==> src/rtl/dmem_arbiter.sv <==
// Shares the single-port data memory between the CPU MEM stage (port 0) and the NN accelerator (port 1).
// One access in flight at a time, fixed memory latency, CPU priority with a starvation escape.
module dmem_arbiter #(
  parameter int unsigned DATA_W     = 16,
  parameter int unsigned ADDR_W     = 16,
  parameter int unsigned MEM_LAT    = 1,
  parameter int unsigned STARVE_MAX = 4
) (
  input  logic              clk,
  input  logic              rst_n,
  input  logic              cpu_req,
  input  logic              cpu_we,
  input  logic [ADDR_W-1:0] cpu_addr,
  input  logic [DATA_W-1:0] cpu_wdata,
  output logic [DATA_W-1:0] cpu_rdata,
  output logic              cpu_done,
  output logic              cpu_stall,
  input  logic              acc_req,
  input  logic              acc_we,
  input  logic [ADDR_W-1:0] acc_addr,
  input  logic [DATA_W-1:0] acc_wdata,
  output logic [DATA_W-1:0] acc_rdata,
  output logic              acc_done,
  output logic              mem_en,
  output logic              mem_we,
  output logic [ADDR_W-1:0] mem_addr,
  output logic [DATA_W-1:0] mem_wdata,
  input  logic [DATA_W-1:0] mem_rdata,
  output logic              busy
);

  localparam int unsigned LAT_W = $clog2(MEM_LAT + 1);
  localparam int unsigned STV_W = $clog2(STARVE_MAX + 1);

  localparam logic [1:0] S_IDLE   = 2'd0;
  localparam logic [1:0] S_ACCESS = 2'd1;
  localparam logic [1:0] S_DONE   = 2'd2;

  logic [1:0]        r_state, w_state_nxt;
  logic [LAT_W-1:0]  r_lat_cnt, w_lat_nxt;
  logic              r_owner, w_owner_nxt;
  logic [STV_W-1:0]  r_starve, w_starve_nxt;
  logic              r_mem_en, w_mem_en_nxt;
  logic              r_mem_we, w_mem_we_nxt;
  logic [ADDR_W-1:0] r_mem_addr, w_mem_addr_nxt;
  logic [DATA_W-1:0] r_mem_wdata, w_mem_wdata_nxt;
  logic [DATA_W-1:0] r_cpu_rdata, w_cpu_rdata_nxt;
  logic [DATA_W-1:0] r_acc_rdata, w_acc_rdata_nxt;
  logic              r_cpu_done, w_cpu_done_nxt;
  logic              r_acc_done, w_acc_done_nxt;
  logic              w_grant_acc;

  // Accelerator wins when alone, or when the CPU has starved it for STARVE_MAX grants.
  assign w_grant_acc = acc_req & (~cpu_req | (r_starve == STV_W'(STARVE_MAX)));

  // Next-state and registered-output logic.
  always_comb begin
    w_state_nxt     = r_state;
    w_lat_nxt       = r_lat_cnt;
    w_owner_nxt     = r_owner;
    w_starve_nxt    = r_starve;
    w_mem_en_nxt    = 1'b0;
    w_mem_we_nxt    = r_mem_we;
    w_mem_addr_nxt  = r_mem_addr;
    w_mem_wdata_nxt = r_mem_wdata;
    w_cpu_rdata_nxt = r_cpu_rdata;
    w_acc_rdata_nxt = r_acc_rdata;
    w_cpu_done_nxt  = 1'b0;
    w_acc_done_nxt  = 1'b0;
    case (r_state)
      S_IDLE: begin
        if (cpu_req | acc_req) begin
          w_owner_nxt     = w_grant_acc;
          w_mem_en_nxt    = 1'b1;
          w_mem_we_nxt    = w_grant_acc ? acc_we    : cpu_we;
          w_mem_addr_nxt  = w_grant_acc ? acc_addr  : cpu_addr;
          w_mem_wdata_nxt = w_grant_acc ? acc_wdata : cpu_wdata;
          w_lat_nxt       = LAT_W'(MEM_LAT);
          w_state_nxt     = S_ACCESS;
          if (w_grant_acc) begin
            w_starve_nxt = '0;
          end else if (acc_req && (r_starve != STV_W'(STARVE_MAX))) begin
            w_starve_nxt = r_starve + STV_W'(1);
          end
        end
      end
      S_ACCESS: begin
        // Read data is sampled MEM_LAT cycles after the mem_en cycle.
        if (r_lat_cnt == '0) begin
          if (!r_mem_we) begin
            if (r_owner) w_acc_rdata_nxt = mem_rdata;
            else         w_cpu_rdata_nxt = mem_rdata;
          end
          w_cpu_done_nxt = ~r_owner;
          w_acc_done_nxt = r_owner;
          w_state_nxt    = S_DONE;
        end else begin
          w_lat_nxt = r_lat_cnt - LAT_W'(1);
        end
      end
      S_DONE:  w_state_nxt = S_IDLE;
      default: w_state_nxt = S_IDLE;
    endcase
  end

  always_ff @(posedge clk or negedge rst_n) begin
    if (!rst_n) begin
      r_state     <= S_IDLE;
      r_lat_cnt   <= '0;
      r_owner     <= 1'b0;
      r_starve    <= '0;
      r_mem_en    <= 1'b0;
      r_mem_we    <= 1'b0;
      r_mem_addr  <= '0;
      r_mem_wdata <= '0;
      r_cpu_rdata <= '0;
      r_acc_rdata <= '0;
      r_cpu_done  <= 1'b0;
      r_acc_done  <= 1'b0;
    end else begin
      r_state     <= w_state_nxt;
      r_lat_cnt   <= w_lat_nxt;
      r_owner     <= w_owner_nxt;
      r_starve    <= w_starve_nxt;
      r_mem_en    <= w_mem_en_nxt;
      r_mem_we    <= w_mem_we_nxt;
      r_mem_addr  <= w_mem_addr_nxt;
      r_mem_wdata <= w_mem_wdata_nxt;
      r_cpu_rdata <= w_cpu_rdata_nxt;
      r_acc_rdata <= w_acc_rdata_nxt;
      r_cpu_done  <= w_cpu_done_nxt;
      r_acc_done  <= w_acc_done_nxt;
    end
  end

  assign mem_en    = r_mem_en;
  assign mem_we    = r_mem_we;
  assign mem_addr  = r_mem_addr;
  assign mem_wdata = r_mem_wdata;
  assign cpu_rdata = r_cpu_rdata;
  assign acc_rdata = r_acc_rdata;
  assign cpu_done  = r_cpu_done;
  assign acc_done  = r_acc_done;
  // Stall drops in the done cycle so the pipeline advances exactly once.
  assign cpu_stall = cpu_req & ~r_cpu_done;
  assign busy      = (r_state != S_IDLE);

endmodule

==> config.mk <==
export PLATFORM = asap7
export DESIGN_NAME = dmem_arbiter
export DESIGN_NICKNAME = d
export VERILOG_FILES = /design/src/rtl/dmem_arbiter.sv
export SDC_FILE = /design/constraint.sdc
export NUM_CORES = 1
export LEC_CHECK = 0
export ABC_AREA = 1
export ABC_CLOCK_PERIOD_IN_PS = 970
export BUFFER_PORTS_ARGS = -buffer_cell BUFx2_ASAP7_75t_R
export CORE_MARGIN = 1
export CORE_UTILIZATION = 57
export CORNER = WC
export CTS_CLUSTER_SIZE = 16
export DETAILED_ROUTE_END_ITERATION = 16
export PLACE_DENSITY_LB_ADDON = 0.1
export SYNTH_ARGS = -nofsm -noshare
export SYNTH_HDL_FRONTEND = slang
export SYNTH_SLANG_ARGS = --single-unit
==> constraint.sdc <==
# times in ps, capacitances in fF
create_clock -name clk -period 970 [get_ports clk]
set_input_delay 194 -clock clk [delete_from_list [all_inputs] [get_ports clk]]
set_output_delay 194 -clock clk [all_outputs]
set_load 1 [all_outputs]
==> asap7_excerpts/config.mk <==
# Excerpt of asap7/config.mk
# A value set with ?= is a default, which the design's own settings replace.
export DONT_USE_CELLS          = *x1p*_ASAP7* *xp*_ASAP7*
export DONT_USE_CELLS          += SDF* ICG*
export MIN_ROUTING_LAYER       ?= M2
export MIN_CLK_ROUTING_LAYER   ?= M4
export MAX_ROUTING_LAYER       ?= M7
==> asap7_excerpts/tech.lef <==
# Excerpt of asap7/lef/asap7_tech_1x_201209.lef
LAYER M2
  TYPE ROUTING ;
  DIRECTION HORIZONTAL ;
  WIDTH 0.018 ;
  PITCH 0.045 0.036 ;
END M2
LAYER M3
  TYPE ROUTING ;
  DIRECTION VERTICAL ;
  PITCH 0.036 ;
  WIDTH 0.018 ;
END M3
LAYER M4
  TYPE ROUTING ;
  DIRECTION HORIZONTAL ;
  PITCH 0.048 ;
  WIDTH 0.024 ;
END M4
LAYER M5
  TYPE ROUTING ;
  DIRECTION VERTICAL ;
  PITCH 0.048 ;
  WIDTH 0.024 ;
END M5
LAYER M6
  TYPE ROUTING ;
  DIRECTION HORIZONTAL ;
  PITCH 0.064 ;
  WIDTH 0.032 ;
END M6
LAYER M7
  TYPE ROUTING ;
  DIRECTION VERTICAL ;
  PITCH 0.064 ;
  WIDTH 0.032 ;
  TYPE ROUTING ;
  DIRECTION VERTICAL ;
END M7
# Excerpt of asap7/lef/asap7sc7p5t_28_R_1x_220121a.lef
SITE asap7sc7p5t
  CLASS CORE ;
  SIZE 0.054 BY 0.270 ;
END asap7sc7p5t
==> asap7_excerpts/setRC.tcl <==
# Excerpt of asap7/setRC.tcl
# Resistance in kohm and capacitance in fF, per um of wire. Final timing uses extracted values instead.
set_layer_rc -layer M2 -resistance 4.62311E-02 -capacitance 1.84542E-01
set_layer_rc -layer M3 -resistance 3.63251E-02 -capacitance 1.53955E-01
set_layer_rc -layer M4 -resistance 2.03083E-02 -capacitance 1.89434E-01
set_layer_rc -layer M5 -resistance 1.93005E-02 -capacitance 1.71593E-01
set_layer_rc -layer M6 -resistance 1.18619E-02 -capacitance 1.76146E-01
set_layer_rc -layer M7 -resistance 1.25311E-02 -capacitance 1.47030E-01
set_wire_rc -signal -resistance 3.23151E-02 -capacitance 1.73323E-01
set_wire_rc -clock -resistance 5.13971E-02 -capacitance 1.44549E-01
==> asap7_excerpts/cells.lib <==
/* Excerpt of the cell library that the flow read, with its values unchanged. Cells: for some kinds
   of gate, the type with the most total area after synthesis of the first run. It also covers part
   of the worst setup path after layout of the first run. Some of that path's arcs have their delay
   table, with only the index points near the path's slews and loads. Units and nominal conditions,
   the same in each file, are given once. Other cells, attributes and tables are omitted. */
/* asap7/lib/NLDM/asap7sc7p5t_AO_RVT_SS_nldm_211120.lib.gz */
library (asap7sc7p5t_AO_RVT_SS_nldm_211120) {
  delay_model : table_lookup;
  capacitive_load_unit (1,ff);
  leakage_power_unit : "1pW";
  time_unit : "1ps";
  voltage_unit : "1V";
  nom_temperature : 100;
  nom_voltage : 0.63;
  operating_conditions (PVT_0P63V_100C) {
    process : 1;
    temperature : 100;
    voltage : 0.63;
  }
  cell (AOI21x1_ASAP7_75t_R) {
    area : 0.11664;
    leakage_power () {
      value : 1808.77;
    }
    pin (Y) {
      direction : output;
      function : "(!A1 * !B) + (!A2 * !B)";
    }
    pin (A1) {
      direction : input;
      capacitance : 1.02945;
    }
    pin (A2) {
      direction : input;
      capacitance : 0.885352;
    }
    pin (B) {
      direction : input;
      capacitance : 1.06635;
    }
  }
}
/* asap7/lib/NLDM/asap7sc7p5t_INVBUF_RVT_SS_nldm_220122.lib.gz */
library (asap7sc7p5t_INVBUF_RVT_SS_nldm_211120) {
  lu_table_template (delay_template_7x7_x1) {
    variable_1 : input_net_transition;
    variable_2 : total_output_net_capacitance;
  }
  cell (BUFx2_ASAP7_75t_R) {
    area : 0.0729;
    pin (Y) {
      direction : output;
      function : "A";
      timing () {
        related_pin : "A";
        timing_sense : positive_unate;
        timing_type : combinational;
        cell_rise (delay_template_7x7_x1) {
          index_1 ("160, 320");
          index_2 ("1.44, 2.88");
          values ( \
            "60.9308, 66.7068", \
            "79.8397, 86.3696" \
          );
        }
      }
    }
    pin (A) {
      direction : input;
      capacitance : 0.5065;
    }
  }
  cell (INVx2_ASAP7_75t_R) {
    area : 0.05832;
    pin (Y) {
      direction : output;
      function : "!A";
      timing () {
        related_pin : "A";
        timing_sense : negative_unate;
        timing_type : combinational;
        cell_rise (delay_template_7x7_x1) {
          index_1 ("40, 80, 160, 320");
          index_2 ("11.52, 23.04");
          values ( \
            "54.5015, 91.3986", \
            "69.9361, 106.631", \
            "95.3076, 137.415", \
            "128.872, 187.182" \
          );
        }
      }
    }
    pin (A) {
      direction : input;
      capacitance : 1.10936;
    }
  }
}
/* asap7/lib/NLDM/asap7sc7p5t_OA_RVT_SS_nldm_211120.lib.gz */
library (asap7sc7p5t_OA_RVT_SS_nldm_211120) {
  cell (OAI21x1_ASAP7_75t_R) {
    area : 0.11664;
    leakage_power () {
      value : 1909.21;
    }
    pin (Y) {
      direction : output;
      function : "(!A1 * !A2) + (!B)";
    }
    pin (A1) {
      direction : input;
      capacitance : 1.02824;
    }
    pin (A2) {
      direction : input;
      capacitance : 0.874367;
    }
    pin (B) {
      direction : input;
      capacitance : 1.16756;
    }
  }
}
/* asap7/lib/NLDM/asap7sc7p5t_SEQ_RVT_SS_nldm_220123.lib */
library (asap7sc7p5t_SEQ_RVT_SS_nldm_220123) {
  lu_table_template (delay_template_7x7) {
    variable_1 : input_net_transition;
    variable_2 : total_output_net_capacitance;
  }
  cell (DFFASRHQNx1_ASAP7_75t_R) {
    area : 0.37908;
    leakage_power () {
      value : 4004.39;
    }
    pin (QN) {
      direction : output;
      function : "IQN";
      timing () {
        related_pin : "CLK";
        timing_sense : non_unate;
        timing_type : rising_edge;
        cell_fall (delay_template_7x7) {
          index_1 ("40, 80, 160");
          index_2 ("1.44, 2.88, 5.76");
          values ( \
            "102.134, 116.347, 136.878", \
            "113.186, 127.4, 147.952", \
            "128.851, 143.06, 163.615" \
          );
        }
      }
    }
    pin (CLK) {
      direction : input;
      capacitance : 0.433982;
    }
    pin (D) {
      direction : input;
      capacitance : 0.527811;
    }
    pin (RESETN) {
      direction : input;
      capacitance : 0.704025;
    }
    pin (SETN) {
      direction : input;
      capacitance : 1.02641;
    }
    ff (IQN,IQNN) {
      clear : "!SETN";
      clocked_on : "CLK";
      next_state : "!D";
      preset : "!RESETN";
    }
  }
}
/* asap7/lib/NLDM/asap7sc7p5t_SIMPLE_RVT_SS_nldm_211120.lib.gz */
library (asap7sc7p5t_SIMPLE_RVT_SS_nldm_211120) {
  cell (NAND3x1_ASAP7_75t_R) {
    area : 0.16038;
    leakage_power () {
      value : 1108.92;
    }
    pin (Y) {
      direction : output;
      function : "(!A) + (!B) + (!C)";
    }
    pin (A) {
      direction : input;
      capacitance : 1.2053;
    }
    pin (B) {
      direction : input;
      capacitance : 1.17111;
    }
    pin (C) {
      direction : input;
      capacitance : 1.11928;
    }
  }
}
==> The excerpt's cells in the synthesized netlist of the first run <==
{ "synth_cells_by_type": {"columns": ["lib_cell", "n", "total_area_um2"], "rows": [
  ["DFFASRHQNx1", 75, 28.431],
  ["AOI21x1", 68, 7.932],
  ["OAI21x1", 66, 7.698],
  ["NAND3x1", 33, 5.293],
  ["BUFx2", 14, 1.021],
  ["INVx2", 2, 0.117],
  ["types not in the excerpt (19)", 160, 11.227],
  ["all cells", 418, 61.717]
]} }

==> Worst setup path after layout of the first run, arc by arc <==
With extracted wires. A load is pins plus wire; the timer also models wire resistance, so a delay can differ from the table's value at that load.
{ "layout_path_start": {"path_type": "reg2out", "launch_clk_at_ps": 93.8} }
{ "layout_arcs": {"columns": ["lib_cell", "pins", "edges", "input_wire_delay_ps", "input_slew_ps", "fanout", "output_load_fF", "arc_delay_ps", "out_arrival_ps"], "rows": [
  ["DFFASRHQNx1", "CLK -> QN", "rise -> fall", 0.0, 50.6, 3, 4.81, 132.8, 226.6],
  ["INVx2", "A -> Y", "fall -> rise", 0.3, 82.2, 18, 20.04, 95.0, 322.0],
  ["BUFx2", "A -> Y", "rise -> rise", 6.7, 161.7, 1, 1.13, 59.9, 388.6]
]} }
{ "layout_path_end": {"t_arrival_ps": 388.7, "t_required_ps": 776.0, "slack_ps": 387.3} }

==> flow_summary.yaml, run 1 <==
run_status:
  status: "finished clean"
power:
  power.leakage_nw: 629.2
  clock_power_share_pct: 10.0
  irDropWorstVdd_v: 0.002710
  p_sw_share_pct: 42.64
  p_sw_w: 0.0001670
  seq_power_share_pct: 36.0
  p_comb_share_pct: 54.0
  p_per_area_nw_per_um2: 5042
  p_int_w: 0.0002240
min_path:
  min_from: "r_lat_cnt$_DFFE_PN0P_"
  min_path_type: "flip-flop to flip-flop"
floorplan:
  dieHeight_um: 12.41
  ioPinCount: 156
  core.rowCount: 38
  die_width_um: 12.41
  initial_core_util_pct: 58.02
  dieArea_um2: 153.9
  coreArea_um2: 106.4
logic_synthesis:
  async_reset_ff_share_pct: 100.0
  synth_top_area_cell: "DFFASRHQNx1"
  ys_types: 25
  synth_fa_ha_area_share_pct: 0
  synth-seq-area-share_pct: 46.07
  synth_comb_area_leader: "compound AO/OA/AOI/OAI gates"
  synth-simple-area-share_pct: 16.47
  synth_top_area_share_pct: 46.07
  ys.flop_type: "DFFASRHQNx1"
  synthTopCellsByArea: "DFFASRHQNx1 46%, AOI21x1 13%, OAI21x1 12%"
  synth-seq-cells: 75
  yosysMostFrequentCell: "INVx1"
  synth_warnings: 1
  syn-mean-instance-area_um2: 0.1476
  netlist_top_cells_count: "89 x INVx1, 75 x DFFASRHQNx1, 68 x AOI21x1"
  syn_inst: 418
  synth_compound_area_share_pct: 26.22
  syn_area_um2: 61.72
  synth-xor-area-share_pct: 0
clocking:
  worstSkewPairLatency_ps: 96
  numClockSinks: 75
  cts-root-buf: "BUFx2"
  cts_tree: "built"
  clk_pin_slew_ps: 51
  cts.htree.levels: 3
  holdBufCountCts: 0
  postCtsSetupBuffers: 0
  clock_path_buffers: 2
  cts_resized: 0
  cts_inserted_buffers: 9
global_route:
  grt_max_degree: 49
  grt_pass1_wl_um: 2067
  grt_pass1_vias: 4441
  grt-ovfl-total: 0
  track_usage_pct: 10.49
layout:
  fillCellCount: 592
  antenna_cells_inserted: 0
  drive_above_1_share_pct: 30.53
  final_cell_area_um2: 77.68
  layout.nets: 725
  syn_to_final_growth_pct: 25.87
timing:
  fin_worst_skew_ps: 9.854
  finalSetupViolations: 0
  drv_slew: 0
  tns_ps: 0
  max-slew-margin-rel_pct: 13.33
  finalHoldViolations: 0
  rsz0062_at_grt: "false"
  worstMarginPinSlew_ps: 277.3
  finalCriticalPeriod_ps: 582.7
  fin_crit_sh_pct: 60.07
  max_freq_mhz: 1716
route:
  drt-vias-per-instance: 6.279
  first_pass_iters: 6
  remaining_drc_errors: 0
  drt-total-wl_um: 1281
  routedWlPerCell_um: 1.784
  drtIter0Drc: 93
  via_count: 4508
  ant_nets: 0
setup_path:
  worstPathCellList: "INVx2 > BUFx2"
  crit_arrival_ps: 389
  r2r_start: "r_starve[0]$_DFFE_PN0P_"
  crit_type: "flip-flop to output pin"
  startpoint: "mem_we$_DFFE_PN0P_"
  cp-end-kind: "output pin"
  slowest_delay_ps: 133
  critPathRequiredTime_ps: 776
  crit_path_start_kind: "flip-flop"
  worst_path_max_delay_cell: "DFFASRHQNx1"
  cp_max_fo: 18
job:
  max_cap_violations: 0
placement:
  io_buffers: 155
  place_hpwl_um: 966.5
  dpl_cell_area_um2: 76.37
  gp_congestion: 0.5369
==> metal layers <==
metal  vias up  share of wire, %  wire length [um]  track usage (%)
M7           -                 0                 0                0
M6           0                 0                 0                0
M5           0               7.3                94            4.954
M4         103                12               148            4.289
M3         325                47               601            19.52
M2        2403                34               436            23.45
M1        1677                 -                 -                -
==> worst max-delay path: cells and delay by family (launching register included) <==
| kind | cells | cell delay (ps) |
|---|---|---|
| buffers and inverters | 2 | 155 |
| DFF | 1 | 133 |
==> layout by cell type (no fill, tap or decap), drive strengths merged <==
cell type    n
OA21         1
OR2          3
AND2         4
OAI22        1
NAND2        8
OAI21       66
AND3         1
INV         97
AO21         2
AOI21       68
NOR2        35
TIEHI       75
BUF        172
DFFASRHQN   75
AO22         1
NAND3       33
==> final timing paths <==
path	to	slack [ps]	cells after the start
max	mem_we	387	2
min	r_state[0]$_DFFE_PN0P_	85	1
max reg2reg	mem_wdata[3]$_DFFE_PN0P_	477	6
min reg2reg	r_state[0]$_DFFE_PN0P_	85	1
max in group asynchronous	r_starve[2]$_DFFE_PN0P_	637	2
min in group asynchronous	acc_rdata[1]$_DFFE_PN0P_	124	1
==> registers in the layout (all words and copies together) (netlist names) <==
name / count
acc_rdata: 16
cpu_done: 1
r_state: 2
mem_en: 1
r_starve: 3
mem_addr: 16
mem_we: 1
r_lat_cnt: 1
mem_wdata: 16
r_owner: 1
cpu_rdata: 16
acc_done: 1
==> power by group through the flow <==
stage          registers (W)  clock network, W  logic [W]
2_1_floorplan       0.000142                 0   0.000160
3_3_place_gp        0.000143                 0   0.000209
3_5_place_dp        0.000144                 0   0.000212
4_1_cts             0.000141         0.0000394   0.000213
5_1_grt             0.000143         0.0000418   0.000223
6_report            0.000141         0.0000391   0.000211
==> final cells by class <==
type	instances	area (um^2)	share of cell area, %
clock inverter	3	0.2770	0.3566
tie	75	3.281	4.223
multi-input combinational	223	26.35	33.92
clock buffer	11	1.035	1.333
sequential	75	28.43	36.60
timing repair buffer	161	11.78	15.17
inverter	94	4.316	5.556
tap	76	2.216	2.853
==> cell families after synthesis <==
family,after synthesis
buffers and inverters,119
flip-flops,75
AO/OA/AOI/OAI,139
AND/OR/NAND/NOR,84
other,1
==> metrics by stage <==
step / hold slack (ps) / setup WS, ps / total power [W] / std cells / utilization, %
after floorplan: 84.20 / 504.3 / 0.0003018 / 492 / -
after detailed placement: 87.20 / 317.9 / 0.0003562 / 704 / 71.79
final: 85.24 / 387.3 / 0.0003916 / 718 / 73.03
after global placement: 85.34 / 324.4 / 0.0003523 / 704 / 71.79
after CTS: 85.81 / 386.1 / 0.0003939 / 718 / 73.03
after global routing: 88.40 / 369.8 / 0.0004085 / 718 / 73.03
Note: power is estimated with default switching activity, not from simulation.
==> run 2, diff against run 1 <==
--- a/config.mk
+++ b/config.mk
@@ -6,10 +6,10 @@
 export NUM_CORES = 1
 export LEC_CHECK = 0
 export ABC_AREA = 1
-export ABC_CLOCK_PERIOD_IN_PS = 970
+export ABC_CLOCK_PERIOD_IN_PS = 470
 export BUFFER_PORTS_ARGS = -buffer_cell BUFx2_ASAP7_75t_R
 export CORE_MARGIN = 1
-export CORE_UTILIZATION = 57
+export CORE_UTILIZATION = 47
 export CORNER = WC
 export CTS_CLUSTER_SIZE = 16
 export DETAILED_ROUTE_END_ITERATION = 16
==> constraint.sdc (replaced) <==
# times in ps, capacitances in fF
create_clock -name clk -period 470 [get_ports clk]
set_input_delay 94 -clock clk [delete_from_list [all_inputs] [get_ports clk]]
set_output_delay 94 -clock clk [all_outputs]
set_load 1 [all_outputs]
==> run 2 against run 1 <==
Sequential share of layout area shrank 0.59 points. Count of clock-buffer cells in the layout grew 4. Non-clock buffer count grew 5. Sequential power grew 110%. Combinational power grew 110%. Critical path depth grew 3. Largest power group unchanged. Highest routed layer unchanged.
==> flow_summary.yaml, run 2 (synthesis gave the netlist of run 1 again) <==
layout:
  fillCellCount: 727
  final_cells: 733
  layout_common_cells: "159 x BUFx2, 88 x INVx1, 75 x DFFASRHQNx1, 75 x TIEHIx1, 68 x AOI21x1"
  layout.nets: 730
  syn_to_final_growth_pct: 27.92
  final_cell_area_um2: 78.95
  antenna_cells_inserted: 0
  drive_above_1_share_pct: 31.28
  final_common_cell: "BUFx2"
clocking:
  cts_tree: "built"
  postCtsSetupBuffers: 0
  cts_inserted_buffers: 9
  holdBufCountCts: 0
  cts.htree.levels: 3
  numClockSinks: 75
  cts_resized: 0
  worstSkewPairLatency_ps: 90
  clk_pin_slew_ps: 33
  clock_path_buffers: 2
  cts-root-buf: "BUFx4"
timing:
  max_freq_mhz: 2500
  tns_ps: 0
  finalCriticalPeriod_ps: 400.0
  drv_slew: 0
  max-slew-margin-rel_pct: 42.92
  worstMarginPinSlew_ps: 182.7
  fin_crit_sh_pct: 85.11
  finalSetupViolations: 0
  rsz0062_at_grt: "false"
  fin_worst_skew_ps: 5.357
  finalHoldViolations: 0
run_status:
  status: "finished clean"
power:
  clock_power_share_pct: 11.9
  fin_total_pwr_w: 0.0008261
  p_per_area_nw_per_um2: 10460
  seq_power_share_pct: 35.3
  irDropWorstVdd_v: 0.002902
  p_int_w: 0.0004837
  p_sw_share_pct: 41.37
  power.leakage_nw: 650.0
  p_comb_share_pct: 52.9
  p_sw_w: 0.0003418
setup_path:
  cp_max_fo: 35
  worstPathCellList: "NAND2x1 > OAI21x1 > BUFx5 > OR2x2 > OAI22x1"
  critPathRequiredTime_ps: 532
  crit_type: "flip-flop to flip-flop"
  crit_arrival_ps: 462
  slowest_delay_ps: 119
  crit_buf_inv: 1
  crit_path_start_kind: "flip-flop"
  cp-end-kind: "flip-flop"
  cp_top_family: "flip-flops"
  worst_path_max_delay_cell: "DFFASRHQNx1"
route:
  remaining_drc_errors: 0
  drtIter0Drc: 73
  drt-vias-per-instance: 6.052
  drt-total-wl_um: 1309
  routedWlPerCell_um: 1.786
  via_count: 4436
  first_pass_iters: 2
  ant_nets: 0
global_route:
  grt_pass1_vias: 4536
  grt_pass1_wl_um: 2096
  globalRoutem2Util_pct: 18.95
  track_usage_pct: 9.159
  grt-ovfl-total: 0
  grt_use_m3_pct: 18.07
  grt.busiest_layer: "M2"
  grt_use_m4_pct: 4.260
  grt_max_degree: 37
placement:
  place_inst: 717
  gp_congestion: 0.5436
  io_buffers: 155
  place_hpwl_um: 975.5
  dpl_cell_area_um2: 77.22
floorplan:
  die_width_um: 13.46
  core.rowCount: 42
  ioPinCount: 156
  initial_core_util_pct: 47.77
  coreArea_um2: 129.2
  dieArea_um2: 181.1
  dieHeight_um: 13.46
job:
  max_cap_violations: 0
min_path:
  min_path_type: "primary input to async pin"
## run 2: cell types whose count changed in the layout (fill, tap and decap cells not counted), sizes merged
cell,change
BUF,+9
INV,-2
## run 2: metal layers
| metal | share of wire, % | wire length (um) |
|---|---|---|
| M2 | 34 | 450 |
| M3 | 48 | 627 |
| M4 | 11 | 149 |
| M5 | 6.2 | 81 |
| M6 | 0 | 0 |
| M7 | 0 | 0 |
## run 2: path summary, 6_finish.rpt
kind                                              start                   endpoint  slack [ps]  cells past startpoint
worst max-delay path            r_starve[0]$_DFFE_PN0P_    r_starve[1]$_DFFE_PN0P_          70                      5
worst min register to register    r_lat_cnt$_DFFE_PN0P_     r_state[0]$_DFFE_PN0P_          87                      1
worst max register to register  r_starve[0]$_DFFE_PN0P_    r_starve[1]$_DFFE_PN0P_          70                      5
worst min-delay path                              rst_n  cpu_rdata[10]$_DFFE_PN0P_          22                      1
max in group asynchronous                         rst_n   cpu_rdata[8]$_DFFE_PN0P_         308                      2
min in group clk                            cpu_addr[1]    mem_addr[1]$_DFFE_PN0P_          30                      3
## run 2: power by group through the flow
| stage | combinational (W) | clock [W] | sequential, W |
|---|---|---|---|
| finish | 0.000437 | 0.0000980 | 0.000291 |
| global route | 0.000467 | 0.000104 | 0.000295 |
| CTS | 0.000443 | 0.0000997 | 0.000292 |
| detailed placement | 0.000442 | 0 | 0.000296 |
| global placement | 0.000438 | 0 | 0.000296 |
| floorplan | 0.000329 | 0 | 0.000293 |
## run 2: layout make-up
class / count / area, um^2 / area share, %
clock inverters: 1 / 0.07290 / 0.09234
flip-flops and latches: 75 / 28.43 / 36.01
clock buffers: 15 / 1.662 / 2.105
multi-input cells: 223 / 26.35 / 33.37
inverters: 94 / 4.316 / 5.466
well taps: 84 / 2.449 / 3.102
repair buffers: 166 / 12.39 / 15.70
tie cells: 75 / 3.281 / 4.155
## run 2: metrics by stage
| stage | hold slack, ps | setup slack [ps] | utilization, % |
|---|---|---|---|
| after global placement | 86.25 | 68.13 | 59.76 |
| after floorplan | 65.75 | 84.67 | - |
| after detailed placement | 87.15 | 66.34 | 59.76 |
| final | 21.84 | 69.99 | 61.10 |
| after global routing | 20.66 | 57.34 | 61.10 |
| after CTS | 24.40 | 66.58 | 61.10 |
==> run 3, diff against run 2 <==
--- a/config.mk
+++ b/config.mk
@@ -8,7 +8,7 @@
 export ABC_AREA = 1
 export ABC_CLOCK_PERIOD_IN_PS = 470
 export BUFFER_PORTS_ARGS = -buffer_cell BUFx2_ASAP7_75t_R
-export CORE_MARGIN = 1
+export CORE_MARGIN = 2
 export CORE_UTILIZATION = 47
 export CORNER = WC
 export CTS_CLUSTER_SIZE = 16
==> run 3 against run 2 <==
Fmax fell by 2.2%. First-iteration DRC count fell by 23%. Non-clock buffer count rose by 2. Critical path type is now flip-flop to output pin. Largest cell class unchanged. Highest routed layer unchanged.
==> flow_summary.yaml, run 3 (synthesis gave the netlist of run 1 again) <==
run_status:
  status: "finished clean"
clocking:
  numClockSinks: 75
  postCtsSetupBuffers: 0
  cts_tree: "built"
  cts_resized: 0
  worstSkewPairLatency_ps: 90
  clk_pin_slew_ps: 33
  cts_inserted_buffers: 9
  cts-root-buf: "BUFx4"
  holdBufCountCts: 0
  cts.htree.levels: 3
  clock_path_buffers: 2
route:
  first_pass_iters: 4
  drt-total-wl_um: 1485
  drt-vias-per-instance: 6.165
  wl_m2_um: 484
  wl_m4_um: 184
  ant_nets: 0
  remaining_drc_errors: 0
  wl_m3_um: 706
  via_count: 4519
  drtIter0Drc: 56
  routedWlPerCell_um: 2.026
floorplan:
  coreArea_um2: 126.1
  initial_core_util_pct: 48.93
  die_width_um: 15.46
  dieHeight_um: 15.46
  ioPinCount: 156
  core.rowCount: 41
  dieArea_um2: 239.0
timing:
  fin_ws_ps: 60.84
  worstMarginPinSlew_ps: 185.9
  max_freq_mhz: 2444
  max-slew-margin-rel_pct: 41.90
  tns_ps: 0
  drv_slew: 0
  finalCriticalPeriod_ps: 409.2
  fin_worst_skew_ps: 4.999
  finalSetupViolations: 0
  finalHoldViolations: 0
  rsz0062_at_grt: "false"
  fin_crit_sh_pct: 87.06
min_path:
  min_path_type: "primary input to async pin"
layout:
  layout.nets: 732
  layout_common_cells: "159 x BUFx2, 88 x INVx1, 75 x DFFASRHQNx1, 75 x TIEHIx1, 68 x AOI21x1"
  antenna_cells_inserted: 0
  syn_to_final_growth_pct: 28.37
  final_common_cell: "BUFx2"
  final_cells: 733
  drive_above_1_share_pct: 31.49
global_route:
  grt_max_degree: 38
  grt-ovfl-total: 0
  track_usage_pct: 7.606
  grt_pass1_vias: 4394
  grt_pass1_wl_um: 2337
setup_path:
  cp_max_fo: 7
  crit_arrival_ps: 315
  crit_path_start_kind: "flip-flop"
  crit_type: "flip-flop to output pin"
  critPathRequiredTime_ps: 376
  cp-end-kind: "output pin"
power:
  p_comb_share_pct: 52.8
  seq_power_share_pct: 34.8
  irDropWorstVdd_v: 0.003638
  power.leakage_nw: 657.1
  clock_power_share_pct: 12.4
  p_sw_share_pct: 41.04
  p_sw_w: 0.0003436
  p_int_w: 0.0004929
  p_per_area_nw_per_um2: 10570
placement:
  place_hpwl_um: 1164
  gp_congestion: 0.5464
  dp_worst_setup_slack_ps: 71.30
  io_buffers: 155
  place_inst: 717
job:
  max_cap_violations: 0
run 3: through the flow:
stage                power, W  hold WS (ps)  area [um^2]  util (%)
CTS                 0.0008475         25.82        79.23     62.81
global placement    0.0007394         87.28        77.33     61.31
finish              0.0008371         26.17        79.23     62.81
detailed placement  0.0007452         89.01        77.33     61.31
floorplan           0.0006224         65.75        64.95         -
global route        0.0008786         25.91        79.23     62.81
run 3: worst paths after layout:
path | start | to | slack, ps | cells past startpoint
max in group asynchronous | rst_n | r_lat_cnt$_DFFE_PN0P_ | 303 | 2
setup reg to reg | r_starve[0]$_DFFE_PN0P_ | r_starve[1]$_DFFE_PN0P_ | 76 | 5
hold / removal | rst_n | acc_rdata[2]$_DFFE_PN0P_ | 26 | 1
min in group clk | cpu_addr[7] | mem_addr[7]$_DFFE_PN0P_ | 30 | 3
hold reg to reg | r_lat_cnt$_DFFE_PN0P_ | r_state[0]$_DFFE_PN0P_ | 88 | 1
setup / recovery | mem_we$_DFFE_PN0P_ | mem_we | 61 | 2
run 3: per-layer routing:
metal | part of all wire, % | GRT usage (%) | vias to the layer above
M7 | 0 | 0 | -
M1 | - | - | 1693
M2 | 33 | 14.67 | 2411
M5 | 7.4 | 3.778 | 0
M4 | 12 | 4.114 | 112
M3 | 48 | 14.97 | 303
M6 | 0 | 0 | 0
run 3: power by group through the flow:
stage / Clock (W) / Combinational, W / Sequential (W)
finish: 0.000104 / 0.000442 / 0.000291
global route: 0.000110 / 0.000473 / 0.000295
CTS: 0.000106 / 0.000450 / 0.000292
detailed placement: 0 / 0.000449 / 0.000296
global placement: 0 / 0.000444 / 0.000296
floorplan: 0 / 0.000329 / 0.000293
run 3: worst max-delay path: stages (launching register included):
cell         delay, ps
DFFASRHQNx1        127
INVx2               54
BUFx2               43
run 3: layout make-up:
| type | instances | area (um^2) |
|---|---|---|
| Clock buffer | 16 | 1.895 |
| Fill cell | 762 | 46.90 |
| Inverter | 94 | 4.316 |
| Multi-Input combinational cell | 223 | 26.35 |
| Sequential cell | 75 | 28.43 |
| Tap cell | 82 | 2.391 |
| Tie cell | 75 | 3.281 |
| Timing Repair Buffer | 168 | 12.57 |
